===== src/rtl/apb_req_master.sv =====
// Initiator-side APB4 bridge: turns a req/gnt/rvalid core data port into
// APB SETUP/ACCESS transfers, with a wait-state timeout against hung slaves.
module apb_req_master #(
   parameter int APB_ADDR_WIDTH = 32,
   parameter int APB_DATA_WIDTH = 32,
   parameter int TIMEOUT_CYCLES = 255
) (
   input  logic                        clk_i,
   input  logic                        rst_ni,
   input  logic                        req_i,
   output logic                        gnt_o,
   input  logic [APB_ADDR_WIDTH-1:0]   addr_i,
   input  logic                        we_i,
   input  logic [APB_DATA_WIDTH/8-1:0] be_i,
   input  logic [APB_DATA_WIDTH-1:0]   wdata_i,
   output logic                        rvalid_o,
   output logic [APB_DATA_WIDTH-1:0]   rdata_o,
   output logic                        err_o,
   output logic [APB_ADDR_WIDTH-1:0]   paddr_o,
   output logic [APB_DATA_WIDTH-1:0]   pwdata_o,
   output logic                        pwrite_o,
   output logic [APB_DATA_WIDTH/8-1:0] pstrb_o,
   output logic                        psel_o,
   output logic                        penable_o,
   input  logic [APB_DATA_WIDTH-1:0]   prdata_i,
   input  logic                        pready_i,
   input  logic                        pslverr_i
);

   localparam int STRB_W = APB_DATA_WIDTH / 8;
   localparam int CNT_W  = (TIMEOUT_CYCLES > 0) ? $clog2(TIMEOUT_CYCLES + 1) : 1;
   localparam logic [CNT_W-1:0] CNT_MAX  = '1;
   localparam logic [CNT_W-1:0] CNT_LAST = CNT_W'(TIMEOUT_CYCLES);

   typedef enum logic [1:0] {
      IDLE   = 2'd0,
      SETUP  = 2'd1,
      ACCESS = 2'd2
   } state_t;

   state_t                    r_state;
   logic [APB_ADDR_WIDTH-1:0] r_paddr;
   logic [APB_DATA_WIDTH-1:0] r_pwdata;
   logic                      r_pwrite;
   logic [STRB_W-1:0]         r_pstrb;
   logic                      r_psel;
   logic                      r_penable;
   logic                      r_rvalid;
   logic [APB_DATA_WIDTH-1:0] r_rdata;
   logic                      r_err;
   logic [CNT_W-1:0]          r_cnt;

   logic [CNT_W-1:0]          w_cnt_inc;
   logic                      w_timeout;

   // Saturating wait-state count including the current cycle.
   assign w_cnt_inc = (r_cnt == CNT_MAX) ? r_cnt : r_cnt + CNT_W'(1);
   assign w_timeout = (TIMEOUT_CYCLES != 0) && (w_cnt_inc == CNT_LAST);

   assign gnt_o     = rst_ni && (r_state == IDLE) && req_i;
   assign paddr_o   = r_paddr;
   assign pwdata_o  = r_pwdata;
   assign pwrite_o  = r_pwrite;
   assign pstrb_o   = r_pstrb;
   assign psel_o    = r_psel;
   assign penable_o = r_penable;
   assign rvalid_o  = r_rvalid;
   assign rdata_o   = r_rdata;
   assign err_o     = r_err;

   always_ff @(posedge clk_i or negedge rst_ni) begin
      if (!rst_ni) begin
         r_state   <= IDLE;
         r_paddr   <= '0;
         r_pwdata  <= '0;
         r_pwrite  <= 1'b0;
         r_pstrb   <= '0;
         r_psel    <= 1'b0;
         r_penable <= 1'b0;
         r_rvalid  <= 1'b0;
         r_rdata   <= '0;
         r_err     <= 1'b0;
         r_cnt     <= '0;
      end else begin
         r_rvalid <= 1'b0;
         case (r_state)
            IDLE: begin
               if (req_i) begin
                  r_paddr  <= addr_i;
                  r_pwrite <= we_i;
                  r_pwdata <= wdata_i;
                  r_pstrb  <= we_i ? be_i : '0;
                  r_psel   <= 1'b1;
                  r_state  <= SETUP;
               end
            end
            SETUP: begin
               r_penable <= 1'b1;
               r_state   <= ACCESS;
            end
            ACCESS: begin
               if (pready_i) begin
                  r_psel    <= 1'b0;
                  r_penable <= 1'b0;
                  r_rvalid  <= 1'b1;
                  r_rdata   <= r_pwrite ? '0 : prdata_i;
                  r_err     <= pslverr_i;
                  r_cnt     <= '0;
                  r_state   <= IDLE;
               end else if (w_timeout) begin
                  r_psel    <= 1'b0;
                  r_penable <= 1'b0;
                  r_rvalid  <= 1'b1;
                  r_rdata   <= '0;
                  r_err     <= 1'b1;
                  r_cnt     <= '0;
                  r_state   <= IDLE;
               end else begin
                  r_cnt <= w_cnt_inc;
               end
            end
            default: r_state <= IDLE;
         endcase
      end
   end

endmodule


===== config.mk =====
export PLATFORM = asap7
export DESIGN_NAME = apb_req_master
export DESIGN_NICKNAME = d
export VERILOG_FILES = /design/src/rtl/apb_req_master.sv
export SDC_FILE = /design/constraint.sdc
export NUM_CORES = 1
export LEC_CHECK = 0
export BUFFER_PORTS_ARGS = -buffer_cell BUFx3_ASAP7_75t_R
export CAP_MARGIN = 20
export CORE_MARGIN = 1
export CORE_UTILIZATION = 31
export CORNER = WC
export CTS_CLUSTER_SIZE = 12
export DETAILED_ROUTE_END_ITERATION = 10
export SYNTH_ARGS = -nofsm -noshare
export SYNTH_HDL_FRONTEND = slang
export SYNTH_SLANG_ARGS = --single-unit
export TNS_END_PERCENT = 30

===== constraint.sdc =====
# times in ps, capacitances in fF
create_clock -name clk_i -period 790 [get_ports clk_i]
set_clock_uncertainty 5 [all_clocks]
set_input_delay 118.5 -clock clk_i [delete_from_list [all_inputs] [get_ports clk_i]]
set_output_delay 118.5 -clock clk_i [all_outputs]
set_load 5 [all_outputs]

===== asap7_excerpts/config.mk =====
# Some lines of asap7/config.mk
# The design's config.mk overrides what is set with ?=.
export DONT_USE_CELLS          = *x1p*_ASAP7* *xp*_ASAP7*
export DONT_USE_CELLS          += SDF* ICG*
export MIN_ROUTING_LAYER       ?= M2
export MIN_CLK_ROUTING_LAYER   ?= M4
export MAX_ROUTING_LAYER       ?= M7

===== asap7_excerpts/tech.lef =====
# Some lines of asap7/lef/asap7_tech_1x_201209.lef
LAYER M1
  TYPE ROUTING ;
  DIRECTION VERTICAL ;
  PITCH 0.036 ;
  WIDTH 0.018 ;
END M1
LAYER M2
  TYPE ROUTING ;
  DIRECTION HORIZONTAL ;
  WIDTH 0.018 ;
  PITCH 0.045 0.036 ;
END M2
LAYER M3
  TYPE ROUTING ;
  DIRECTION VERTICAL ;
  PITCH 0.036 ;
  WIDTH 0.018 ;
END M3
LAYER M4
  TYPE ROUTING ;
  DIRECTION HORIZONTAL ;
  PITCH 0.048 ;
  WIDTH 0.024 ;
END M4
LAYER M5
  TYPE ROUTING ;
  DIRECTION VERTICAL ;
  PITCH 0.048 ;
  WIDTH 0.024 ;
END M5
LAYER M6
  TYPE ROUTING ;
  DIRECTION HORIZONTAL ;
  PITCH 0.064 ;
  WIDTH 0.032 ;
END M6
LAYER M7
  TYPE ROUTING ;
  DIRECTION VERTICAL ;
  PITCH 0.064 ;
  WIDTH 0.032 ;
  TYPE ROUTING ;
  DIRECTION VERTICAL ;
END M7
# Some lines of asap7/lef/asap7sc7p5t_28_R_1x_220121a.lef
SITE asap7sc7p5t
  CLASS CORE ;
  SIZE 0.054 BY 0.270 ;
END asap7sc7p5t

===== asap7_excerpts/setRC.tcl =====
# Some lines of asap7/setRC.tcl
# kohm/um and fF/um, for estimates until the routed wires are extracted.
set_layer_rc -layer M2 -resistance 4.62311E-02 -capacitance 1.84542E-01
set_layer_rc -layer M3 -resistance 3.63251E-02 -capacitance 1.53955E-01
set_layer_rc -layer M4 -resistance 2.03083E-02 -capacitance 1.89434E-01
set_layer_rc -layer M5 -resistance 1.93005E-02 -capacitance 1.71593E-01
set_layer_rc -layer M6 -resistance 1.18619E-02 -capacitance 1.76146E-01
set_layer_rc -layer M7 -resistance 1.25311E-02 -capacitance 1.47030E-01
set_wire_rc -signal -resistance 3.23151E-02 -capacitance 1.73323E-01
set_wire_rc -clock -resistance 5.13971E-02 -capacitance 1.44549E-01

===== asap7_excerpts/cells.lib =====
/* Excerpt of the cell library that the flow read, with its values unchanged. Cells: for some kinds
   of gate, the type with the most instances after synthesis (run 1). It also covers part of the
   worst setup path after layout (run 1). Some of that path's arcs have their delay table, with only
   the index points near the path's slews and loads. The other tables are samples, cut to their
   first index points. Units and nominal conditions, the same in each file, are given once. Other
   cells, attributes and tables are omitted. */
/* asap7/lib/NLDM/asap7sc7p5t_AO_RVT_SS_nldm_211120.lib.gz */
library (asap7sc7p5t_AO_RVT_SS_nldm_211120) {
  delay_model : table_lookup;
  capacitive_load_unit (1,ff);
  leakage_power_unit : "1pW";
  time_unit : "1ps";
  voltage_unit : "1V";
  input_threshold_pct_fall : 50;
  input_threshold_pct_rise : 50;
  nom_temperature : 100;
  nom_voltage : 0.63;
  output_threshold_pct_fall : 50;
  output_threshold_pct_rise : 50;
  slew_lower_threshold_pct_fall : 10;
  slew_lower_threshold_pct_rise : 10;
  slew_upper_threshold_pct_fall : 90;
  slew_upper_threshold_pct_rise : 90;
  operating_conditions (PVT_0P63V_100C) {
    process : 1;
    temperature : 100;
    voltage : 0.63;
  }
  cell (AO21x1_ASAP7_75t_R) {
    area : 0.08748;
    leakage_power () {
      value : 1595.57;
    }
    pin (Y) {
      direction : output;
      function : "(A1 * A2) + (B)";
      max_capacitance : 46.08;
    }
    pin (A1) {
      direction : input;
      capacitance : 0.514506;
      rise_capacitance : 0.514506;
      fall_capacitance : 0.50706;
    }
    pin (A2) {
      direction : input;
      capacitance : 0.528252;
      rise_capacitance : 0.528014;
      fall_capacitance : 0.528252;
    }
    pin (B) {
      direction : input;
      capacitance : 0.529141;
      rise_capacitance : 0.525341;
      fall_capacitance : 0.529141;
    }
  }
}
/* asap7/lib/NLDM/asap7sc7p5t_INVBUF_RVT_SS_nldm_220122.lib.gz */
library (asap7sc7p5t_INVBUF_RVT_SS_nldm_211120) {
  lu_table_template (delay_template_7x7_x1) {
    variable_1 : input_net_transition;
    variable_2 : total_output_net_capacitance;
  }
  cell (BUFx2_ASAP7_75t_R) {
    area : 0.0729;
    leakage_power () {
      value : 1885.9;
    }
    pin (Y) {
      direction : output;
      function : "A";
      max_capacitance : 92.16;
    }
    pin (A) {
      direction : input;
      capacitance : 0.5065;
      rise_capacitance : 0.5065;
      fall_capacitance : 0.506375;
    }
  }
  cell (BUFx3_ASAP7_75t_R) {
    area : 0.08748;
    pin (Y) {
      direction : output;
      function : "A";
      max_capacitance : 92.16;
      timing () {
        related_pin : "A";
        timing_sense : positive_unate;
        timing_type : combinational;
        cell_rise (delay_template_7x7_x1) {
          index_1 ("20, 40");
          index_2 ("2.88, 5.76");
          values ( \
            "30.8771, 37.5719", \
            "37.6256, 44.2903" \
          );
        }
      }
    }
    pin (A) {
      direction : input;
      capacitance : 0.587707;
      rise_capacitance : 0.587656;
      fall_capacitance : 0.587707;
    }
  }
  cell (INVx1_ASAP7_75t_R) {
    area : 0.04374;
    leakage_power () {
      value : 707.158;
    }
    pin (Y) {
      direction : output;
      function : "!A";
      max_capacitance : 46.08;
      timing () {
        related_pin : "A";
        timing_sense : negative_unate;
        timing_type : combinational;
        cell_fall (delay_template_7x7_x1) {
          index_1 ("80, 160");
          index_2 ("1.44, 2.88");
          values ( \
            "32.2549, 44.0278", \
            "43.8698, 60.0924" \
          );
        }
      }
    }
    pin (A) {
      direction : input;
      capacitance : 0.578766;
      rise_capacitance : 0.578766;
      fall_capacitance : 0.578112;
    }
  }
}
/* asap7/lib/NLDM/asap7sc7p5t_SEQ_RVT_SS_nldm_220123.lib */
library (asap7sc7p5t_SEQ_RVT_SS_nldm_220123) {
  lu_table_template (delay_template_7x7) {
    variable_1 : input_net_transition;
    variable_2 : total_output_net_capacitance;
  }
  power_lut_template (passive_power_template_7x1) {
    variable_1 : input_transition_time;
  }
  cell (DFFASRHQNx1_ASAP7_75t_R) {
    area : 0.37908;
    leakage_power () {
      value : 4004.39;
    }
    pin (QN) {
      direction : output;
      function : "IQN";
      max_capacitance : 46.08;
      timing () {
        related_pin : "CLK";
        timing_sense : non_unate;
        timing_type : rising_edge;
        cell_rise (delay_template_7x7) {
          index_1 ("10, 20, 40");
          index_2 ("2.88, 5.76");
          values ( \
            "98.8772, 121.191", \
            "102.605, 124.919", \
            "109.524, 131.846" \
          );
        }
      }
    }
    pin (CLK) {
      direction : input;
      capacitance : 0.433982;
      rise_capacitance : 0.433982;
      fall_capacitance : 0.433396;
      internal_power () {
        when : "(!D * !RESETN * !SETN * !QN)";
        rise_power (passive_power_template_7x1) {
          index_1 ("5, 10");
          values ( \
            "0.212268, 0.210696" \
          );
        }
      }
    }
    pin (D) {
      direction : input;
      capacitance : 0.527811;
      rise_capacitance : 0.527811;
      fall_capacitance : 0.521693;
    }
    pin (RESETN) {
      direction : input;
      capacitance : 0.704025;
      rise_capacitance : 0.704025;
      fall_capacitance : 0.701066;
    }
    pin (SETN) {
      direction : input;
      capacitance : 1.02641;
      rise_capacitance : 1.02641;
      fall_capacitance : 1.0259;
    }
    ff (IQN,IQNN) {
      clear : "!SETN";
      clocked_on : "CLK";
      next_state : "!D";
      preset : "!RESETN";
    }
  }
}
/* asap7/lib/NLDM/asap7sc7p5t_SIMPLE_RVT_SS_nldm_211120.lib.gz */
library (asap7sc7p5t_SIMPLE_RVT_SS_nldm_211120) {
  lu_table_template (delay_template_7x7_x1) {
    variable_1 : input_net_transition;
    variable_2 : total_output_net_capacitance;
  }
  cell (AND2x2_ASAP7_75t_R) {
    area : 0.08748;
    leakage_power () {
      value : 2258.46;
    }
    pin (Y) {
      direction : output;
      function : "(A * B)";
      max_capacitance : 92.16;
      timing () {
        related_pin : "B";
        timing_sense : positive_unate;
        timing_type : combinational;
        cell_rise (delay_template_7x7_x1) {
          index_1 ("160, 320");
          index_2 ("1.44, 2.88, 5.76");
          values ( \
            "61.0362, 67.081, 77.093", \
            "77.367, 84.0879, 94.6544" \
          );
        }
      }
    }
    pin (A) {
      direction : input;
      capacitance : 0.447496;
      rise_capacitance : 0.447496;
      fall_capacitance : 0.437154;
    }
    pin (B) {
      direction : input;
      capacitance : 0.490388;
      rise_capacitance : 0.489888;
      fall_capacitance : 0.490388;
    }
  }
  cell (OR3x1_ASAP7_75t_R) {
    area : 0.08748;
    pin (Y) {
      direction : output;
      function : "(A) + (B) + (C)";
      max_capacitance : 46.08;
      timing () {
        related_pin : "B";
        timing_sense : positive_unate;
        timing_type : combinational;
        cell_fall (delay_template_7x7_x1) {
          index_1 ("20, 40, 80");
          index_2 ("1.44, 2.88");
          values ( \
            "51.1394, 60.1678", \
            "55.5064, 64.4964", \
            "63.2275, 72.5394" \
          );
        }
      }
    }
    pin (A) {
      direction : input;
      capacitance : 0.549179;
      rise_capacitance : 0.549179;
      fall_capacitance : 0.548439;
    }
    pin (B) {
      direction : input;
      capacitance : 0.510903;
      rise_capacitance : 0.504309;
      fall_capacitance : 0.510903;
    }
    pin (C) {
      direction : input;
      capacitance : 0.511424;
      rise_capacitance : 0.50249;
      fall_capacitance : 0.511424;
    }
  }
}

After elaboration in Yosys (flattened, before gate mapping)
Cells that the tools add are included.
Word-level totals
  input bits: 106
  output and inout bits: 106
  word-level logic and storage cells: 50
  memories: 0
  memory bits (read-only): 0
  flip-flop bits (word level): 115
  memory bits (writable): 0
  latch bits: 0
Cells by class
  multiplexer cells: 21
  bitwise operators: 0
  $mul: 0
  order comparisons: 0
  reduce and logical (&&, ||, !) cells: 11
  equal/unequal tests: 6
  add/sub/neg operators: 1
  shifts and indexed selects: 0
  div/mod/pow operators: 0
Operators by type and width (count)
  2-to-1 mux 32 bit: 3
  2-to-1 mux 8 bit: 3
  == test 8 bit (second input constant): 2
  adder 8 x 1 -> 8 bit (second input constant): 1
  2-to-1 mux 1 bit: 8
  AND reduction 2 bit: 4
  2-to-1 mux 2 bit: 3
  case mux 2 bit (3 select lines): 1
  nonzero test 2 bit: 3
  2-to-1 mux 4 bit: 1
  case mux 1 bit (2 select lines): 2
  != test 3 bit (second input constant): 1
  AND reduction 3 bit: 1
  == test 2 x 1 -> 1 bit (second input constant): 1
  == test 2 bit (second input constant): 1
  logical AND 1 bit: 2
  logical NOT 2 bit: 1
  != test 2 bit (second input constant): 1

Depth between registers and ports, before layout
Gate-level depths: netlist (run 1).
  depth in word-level cells: 6
  gate-level depth with buffers: 7
  mapped depth without buffers: 5

Worst setup path before layout (run 1)
No wires, ideal clock.
  path kind: register to output
  from: register r_state[0]
  to: output gnt_o
  stages on the path, launching flop included: 7
  arrival: 339.6 ps
  slack: 326.9 ps
  cell sequence: DFFASRHQNx1 > INVx1 > OR3x1 > BUFx2 > INVx3 > BUFx3 > AND2x2
Between the ends
  cells in the longest elaborated chain, start to end: 3
RTL lines
  start, declared: line 41  | state_t r_state;
  start signal, assigned: line 73  | r_state <= IDLE;
  start signal, assigned: line 94  | r_state <= SETUP;
  start signal, assigned: line 99  | r_state <= ACCESS;
  logical NOT 2 bit: line 60  | assign gnt_o = rst_ni && (r_state == IDLE) && req_i;
  logical AND 1 bit (2 in series): line 60
  end, declared: line 11  | output logic gnt_o,
No other way between the ends.

Worst setup path in the final report (run 1)
Ends and elaborated chain as after synthesis.

The excerpt's cells in the synthesized netlist (run 1)
Instances and area
  DFFASRHQNx1: count 115, area of all instances 43.594 sq um
  INVx1: count 114, area of all instances 4.986 sq um
  AO21x1: count 104, area of all instances 9.098 sq um
  AND2x2: count 66, area of all instances 5.774 sq um
  BUFx2: count 26, area of all instances 1.895 sq um
  BUFx3: count 5, area of all instances 0.437 sq um
  OR3x1: count 5, area of all instances 0.437 sq um
  types not in the excerpt (22): count 87, area of all instances 10.206 sq um
  all cells: count 522, area of all instances 76.428 sq um

Slew, load and delay along the final worst setup path (run 1)
Loads are pin plus wire capacitance. Wire resistance can move a delay away from a plain table lookup.
Launch
  path kind: register to output
  clock arrival at the launching flip-flop: 122.2 ps
Arc by arc
  DFFASRHQNx1: pins CLK->QN, edge in and out rise->rise, wire delay to the input 0.0 ps, input transition 21.7 ps, load 4.11 fF, cell delay 112.4 ps
  INVx1: pins A->Y, edge in and out rise->fall, wire delay to the input 0.7 ps, input transition 81.4 ps, load 2.88 fF, cell delay 44.2 ps
  OR3x1: pins B->Y, edge in and out fall->fall, wire delay to the input 0.1 ps, input transition 48.0 ps, load 2.38 fF, cell delay 62.8 ps
  INVx3: pins A->Y, edge in and out fall->rise, wire delay to the input 0.2 ps, input transition 36.6 ps, load 36.70 fF, cell delay 77.6 ps
  AND2x2: pins B->Y, edge in and out rise->rise, wire delay to the input 7.4 ps, input transition 201.6 ps, load 0.68 fF, cell delay 62.0 ps
  BUFx3: pins A->Y, edge in and out rise->rise, wire delay to the input 0.1 ps, input transition 20.4 ps, load 5.20 fF, cell delay 36.1 ps
End of the path
  arrival: 526.3 ps
  data required time: 666.5 ps
  slack: 140.2 ps

==> results of run 1 <==
==> flip-flops by register name (all words and copies together) (netlist names) <==
name / flops
paddr_o: 32
pwdata_o: 32
rdata_o: 32
r_cnt: 8
pstrb_o: 4
r_state: 2
err_o: 1
penable_o: 1
psel_o: 1
pwrite_o: 1
rvalid_o: 1
==> kinds of logic (layout without fill, tap and decap cells) <==
logic type                count (synthesis)  count (layout)  share of synthesized area, %
and+or+nand+nor                          97              97                          11.5
DFF                                     115             115                          57.0
AOI/OAI and AO/OA                       158             158                          20.8
other                                     1             115                        0.0572
buffers and inverters                   150             365                          10.4
xor gates and xnor gates                  1               1                         0.229
==> final timing paths <==
| kind | startpoint | endpoint | slack [ps] | depth (start not counted) |
|---|---|---|---|---|
| worst max-delay path | r_state[0]$_DFFE_PN0P_ | gnt_o | 140 | 5 |
| worst min-delay path | rst_ni | rdata_o[1]$_DFFE_PN0P_ | 10 | 1 |
| worst max register to register | r_state[0]$_DFFE_PN0P_ | pstrb_o[3]$_DFFE_PN0P_ | 264 | 6 |
| worst min register to register | err_o$_DFFE_PN0P_ | err_o$_DFFE_PN0P_ | 78 | 1 |
| max in group asynchronous | rst_ni | pwdata_o[1]$_DFFE_PN0P_ | 584 | 2 |
| min in group clk_i | pready_i | psel_o$_DFFE_PN0P_ | 36 | 3 |
==> layer usage <==
| layer | track usage (%) | wire (um) | vias up |
|---|---|---|---|
| M7 | 0 | 0 | - |
| M6 | 0 | 0 | 0 |
| M5 | 2.12 | 69 | 0 |
| M4 | 5.96 | 303 | 86 |
| M3 | 10.7 | 699 | 378 |
| M2 | 17.5 | 786 | 3047 |
| M1 | - | - | 2171 |
==> layout by cell type (no fill, tap or decap), drive strengths merged, types with 2 or more instances in the layout <==
cell type / n
AO32: 4
AOI21: 3
AND3: 6
OR4: 4
TIEHI: 115
NOR2: 3
DFFASRHQN: 115
BUF: 237
OA211: 2
AO21: 104
OAI21: 3
AO22: 33
NAND2: 3
AND2: 66
INV: 127
OA21: 6
NOR3: 2
OR3: 5
OR2: 6
OAI22: 2
==> final cells by class <==
class / count / area [um2] / area share (%)
Tap cell: 114 / 3.32 / 3.13
Clock buffer: 19 / 3.75 / 3.53
Timing Repair Buffer: 218 / 19.1 / 18.0
Clock inverter: 13 / 1.43 / 1.35
Inverter: 115 / 5.06 / 4.77
Multi-Input combinational cell: 256 / 24.8 / 23.4
Sequential cell: 115 / 43.6 / 41.1
Tie cell: 115 / 5.03 / 4.74
==> power by group through the flow <==
stage          combinational [mW]  clock, mW  sequential [mW]
2_1_floorplan               0.286          0            0.247
3_3_place_gp                0.402          0            0.251
3_5_place_dp                0.402          0            0.252
4_1_cts                     0.403      0.151            0.250
5_1_grt                     0.417      0.156            0.253
6_report                    0.400      0.148            0.250
==> stage by stage <==
step	worst slack (ps)	power (mW)	cell area, um2	util, %
floorplan	327	0.533	81.4	-
global route	110	0.826	106	44.0
finish	140	0.797	106	44.0
CTS	126	0.803	106	44.0
detailed placement	260	0.654	101	41.9
global placement	263	0.654	101	41.9
==> worst max-delay path: stages (launching register included) <==
cell and delay, ps:
DFFASRHQNx1 112, INVx1 44, OR3x1 63, INVx3 78, AND2x2 62, BUFx3 36
==> flow_metrics.tcl, run 1 <==
set metrics [dict create \
    synth_cell_types 29 \
    p_int_mw 0.478 \
    yosysMostFrequentCell "DFFASRHQNx1" \
    ys_seq_area_share_pct 57.0 \
    viasPerCell 5.89 \
    clockRootBuffer "BUFx4" \
    p_clk_share_pct 18.6 \
    post_drt_wl_per_cell_um 1.93 \
    cts_setup_buffers 0 \
    path_class "register to output port" \
    drtAntennaViolNets 0 \
    yosysWarnings 1 \
    cts_tree "done" \
    worstMarginPinSlew_ps 219 \
    drt_wl_total_um 1860 \
    swShare_pct 39.9 \
    drtPass1Iterations 3 \
    diodes 0 \
    die_h_um 17.7 \
    syn_inst 522 \
    grt_pass1_vias 5226 \
    maxCapViolations 0 \
    final_cells 965 \
    power_frac_comb_pct 50.1 \
    worstPathArrival_ps 526 \
    hold_viol_final 0 \
    num_vias 5682 \
    p_seq_share_pct 31.3 \
    setup_violations 0 \
    synth_top_area_share_pct 57.0 \
    dp_hpwl_um 1350 \
    rsz0062_at_grt "no" \
    dp_cells 933 \
    routabilityCongestion 0.542 \
    fin_setup_tns_ps 0 \
    maxSlewViolCount 0 \
    whs_ps 9.89 \
    gr-usage-all-layers_pct 7.18 \
    cts_resized 0 \
    clk_path_buf_depth 2 \
    cts_htree_levels 4 \
    ir_worst_vdd_mv 2.14 \
    async_flop_share_pct 100 \
    finalCritPeriodShare_pct 82.3 \
    synth_area_per_cell_um2 0.146 \
    port_buffers 211 \
    status "complete, no violations" \
    max_freq_ghz 1.54 \
    clock_latency_ps 123 \
    synth.top_cells.by_area "DFFASRHQNx1 57%, AO21x1 12%, AND2x2 7.6%" \
    fin_crit_ps 650 \
    fillers 1255 \
    relSlewSlack_pct 31.5 \
    initial_core_util_pct 31.7 \
    leakage_nw 1080 \
    syn2layout_area_growth_pct 38.8 \
    p_per_area_nw_per_um2 7520 \
    min_path_type "input pin to asynchronous set/reset pin" \
    start_kind "register" \
    rows 57 \
    required_ps 667 \
    worstPathMaxFanout 56 \
    synth_common_cells "115 x DFFASRHQNx1, 114 x INVx1, 104 x AO21x1, 66 x AND2x2, 33 x AO22x1" \
    grt_overflow 0 \
    ys_ff_latch 115 \
    holdBufCountCts 0 \
    clock-sinks 115 \
    ioPinCount 212 \
    drive_gt1_share_pct 39.1 \
    grt_max_degree 70 \
    die_area_um2 313 \
    grt_pass1_wl_um 2860 \
    p_sw_mw 0.318 \
    yosysTopAreaCell "DFFASRHQNx1" \
    ys.flop_type "DFFASRHQNx1" \
    final_nets 944 \
    coreArea_um2 241 \
    die_w_um 17.7 \
    clkTransAtPathRegs_ps 22 \
    numCtsBuffers 17 \
    drt_iter0_drc 104 \
    synthesis.area_um2 76.4 \
    end_kind "output port" \
    drc 0 \
]
No activity file was read; power rests on OpenSTA's default activity.
==> run 2, diff against run 1 <==
==> constraint.sdc (replaced) <==
# times in ps, capacitances in fF
create_clock -name clk_i -period 632 [get_ports clk_i]
set_clock_uncertainty 5 [all_clocks]
set_input_delay 94.8 -clock clk_i [delete_from_list [all_inputs] [get_ports clk_i]]
set_output_delay 94.8 -clock clk_i [all_outputs]
set_load 5 [all_outputs]
==> flow_metrics.tcl, run 2 (synthesized netlist as in run 1, its figures left out) <==
set metrics [dict create \
    fillers 1236 \
    clkTransAtPathRegs_ps 22 \
    start_kind "register" \
    maxSlewViolCount 0 \
    die_w_um 17.7 \
    grt_max_degree 74 \
    cts_resized 0 \
    relSlewSlack_pct 30.5 \
    die_area_um2 313 \
    p_clk_share_pct 18.5 \
    worstMarginPinSlew_ps 222 \
    setup_violations 0 \
    hold_viol_final 0 \
    clockRootBuffer "BUFx4" \
    worstPathMaxFanout 29 \
    final_nets 945 \
    port_buffers 211 \
    drt_iter0_drc 182 \
    routabilityCongestion 0.541 \
    drc 0 \
    drtAntennaViolNets 0 \
    swShare_pct 40.0 \
    cts_tree "done" \
    drtPass1Iterations 3 \
    drive_gt1_share_pct 39.2 \
    min_path_type "input pin to asynchronous set/reset pin" \
    p_seq_share_pct 31.3 \
    clock-sinks 115 \
    grt_overflow 0 \
    setup_ws_ps 52.8 \
    dp_hpwl_um 1340 \
    maxCapViolations 0 \
    p_sw_mw 0.399 \
    drt_wl_total_um 1880 \
    post_drt_wl_per_cell_um 1.95 \
    layout_commonest_cell "BUFx3" \
    worstPathArrival_ps 479 \
    ioPinCount 212 \
    grt_pass1_wl_um 2900 \
    viasPerCell 6.01 \
    fin_setup_tns_ps 0 \
    end_kind "output port" \
    gr-usage-all-layers_pct 7.25 \
    path_class "register to output port" \
    dp_slack_ps 169 \
    clock_latency_ps 122 \
    stdcell_area_um2 106 \
    ir_worst_vdd_mv 2.81 \
    die_h_um 17.7 \
    num_vias 5803 \
    initial_core_util_pct 31.7 \
    status "complete, no violations" \
    max_freq_ghz 1.73 \
    p_int_mw 0.597 \
    syn2layout_area_growth_pct 39.1 \
    finalCritPeriodShare_pct 91.6 \
    rows 57 \
    placed_area_um2 101 \
    cts_htree_levels 4 \
    rsz0062_at_grt "no" \
    required_ps 532 \
    fin_crit_ps 579 \
    leakage_nw 1090 \
    clk_path_buf_depth 2 \
    numCtsBuffers 17 \
    p_per_area_nw_per_um2 9380 \
    final_cell_mix "211 x BUFx3, 115 x DFFASRHQNx1, 115 x TIEHIx1, 114 x INVx1, 104 x AO21x1" \
    diodes 0 \
    coreArea_um2 241 \
    power_frac_comb_pct 50.2 \
    grt_pass1_vias 5270 \
]
-- run 2: final cells by class --
type / count / area (um2) / area share (%)
clock buffer: 19 / 3.75 / 3.52
multi-input combinational: 256 / 24.8 / 23.4
sequential: 115 / 43.6 / 41.0
inverter: 115 / 5.06 / 4.76
tie: 115 / 5.03 / 4.73
tap: 114 / 3.32 / 3.13
timing repair buffer: 219 / 19.3 / 18.1
clock inverter: 13 / 1.43 / 1.34
-- run 2: final timing paths --
kind,startpoint,to,slack (ps),cells after the start
min in group clk_i,pready_i,psel_o$_DFFE_PN0P_,12,3
setup reg to reg,r_state[0]$_DFFE_PN0P_,pwdata_o[22]$_DFFE_PN0P_,161,6
hold / removal,rst_ni,rdata_o[4]$_DFFE_PN0P_,7,2
max in group asynchronous,rst_ni,pwdata_o[17]$_DFFE_PN0P_,435,3
hold reg to reg,err_o$_DFFE_PN0P_,err_o$_DFFE_PN0P_,79,1
setup / recovery,r_state[0]$_DFFE_PN0P_,gnt_o,53,5
-- run 2: routing by layer --
layer	wire (um)	vias up	track usage (%)
M1	-	2174	-
M2	763	3108	17.2
M4	316	94	5.73
M6	0	0	0
M3	717	427	11.1
M7	0	-	0
M5	85	0	2.54
-- run 2: timing repair --
action	in CTS	in global routing
hold buffers	1	0
endpoints found under the hold margin	42	0
setup buffers	0	0
endpoints found under the setup margin	0	0
-- run 2: critical path, cell delays in order, from the launching register on --
cell and delay [ps]:
DFFASRHQNx1 111, INVx1 43, OR3x1 62, INVx3 56, AND2x2 49, BUFx3 35
-- run 2: power by group through the flow --
stage | sequential, mW | clock (mW) | combinational (mW)
final | 0.312 | 0.185 | 0.500
after CTS | 0.312 | 0.188 | 0.505
after global placement | 0.315 | 0 | 0.502
after detailed placement | 0.315 | 0 | 0.503
after global routing | 0.316 | 0.195 | 0.524
after floorplan | 0.309 | 0 | 0.358
-- run 2: stage by stage --
stage	hold slack (ps)	std cells	util (%)	total power, mW
after floorplan	61.6	636	-	0.667
after global placement	79.0	933	41.9	0.817
after detailed placement	79.7	933	41.9	0.818
after CTS	6.53	966	44.1	1.01
after global routing	2.45	966	44.1	1.03
final	6.54	966	44.1	0.997
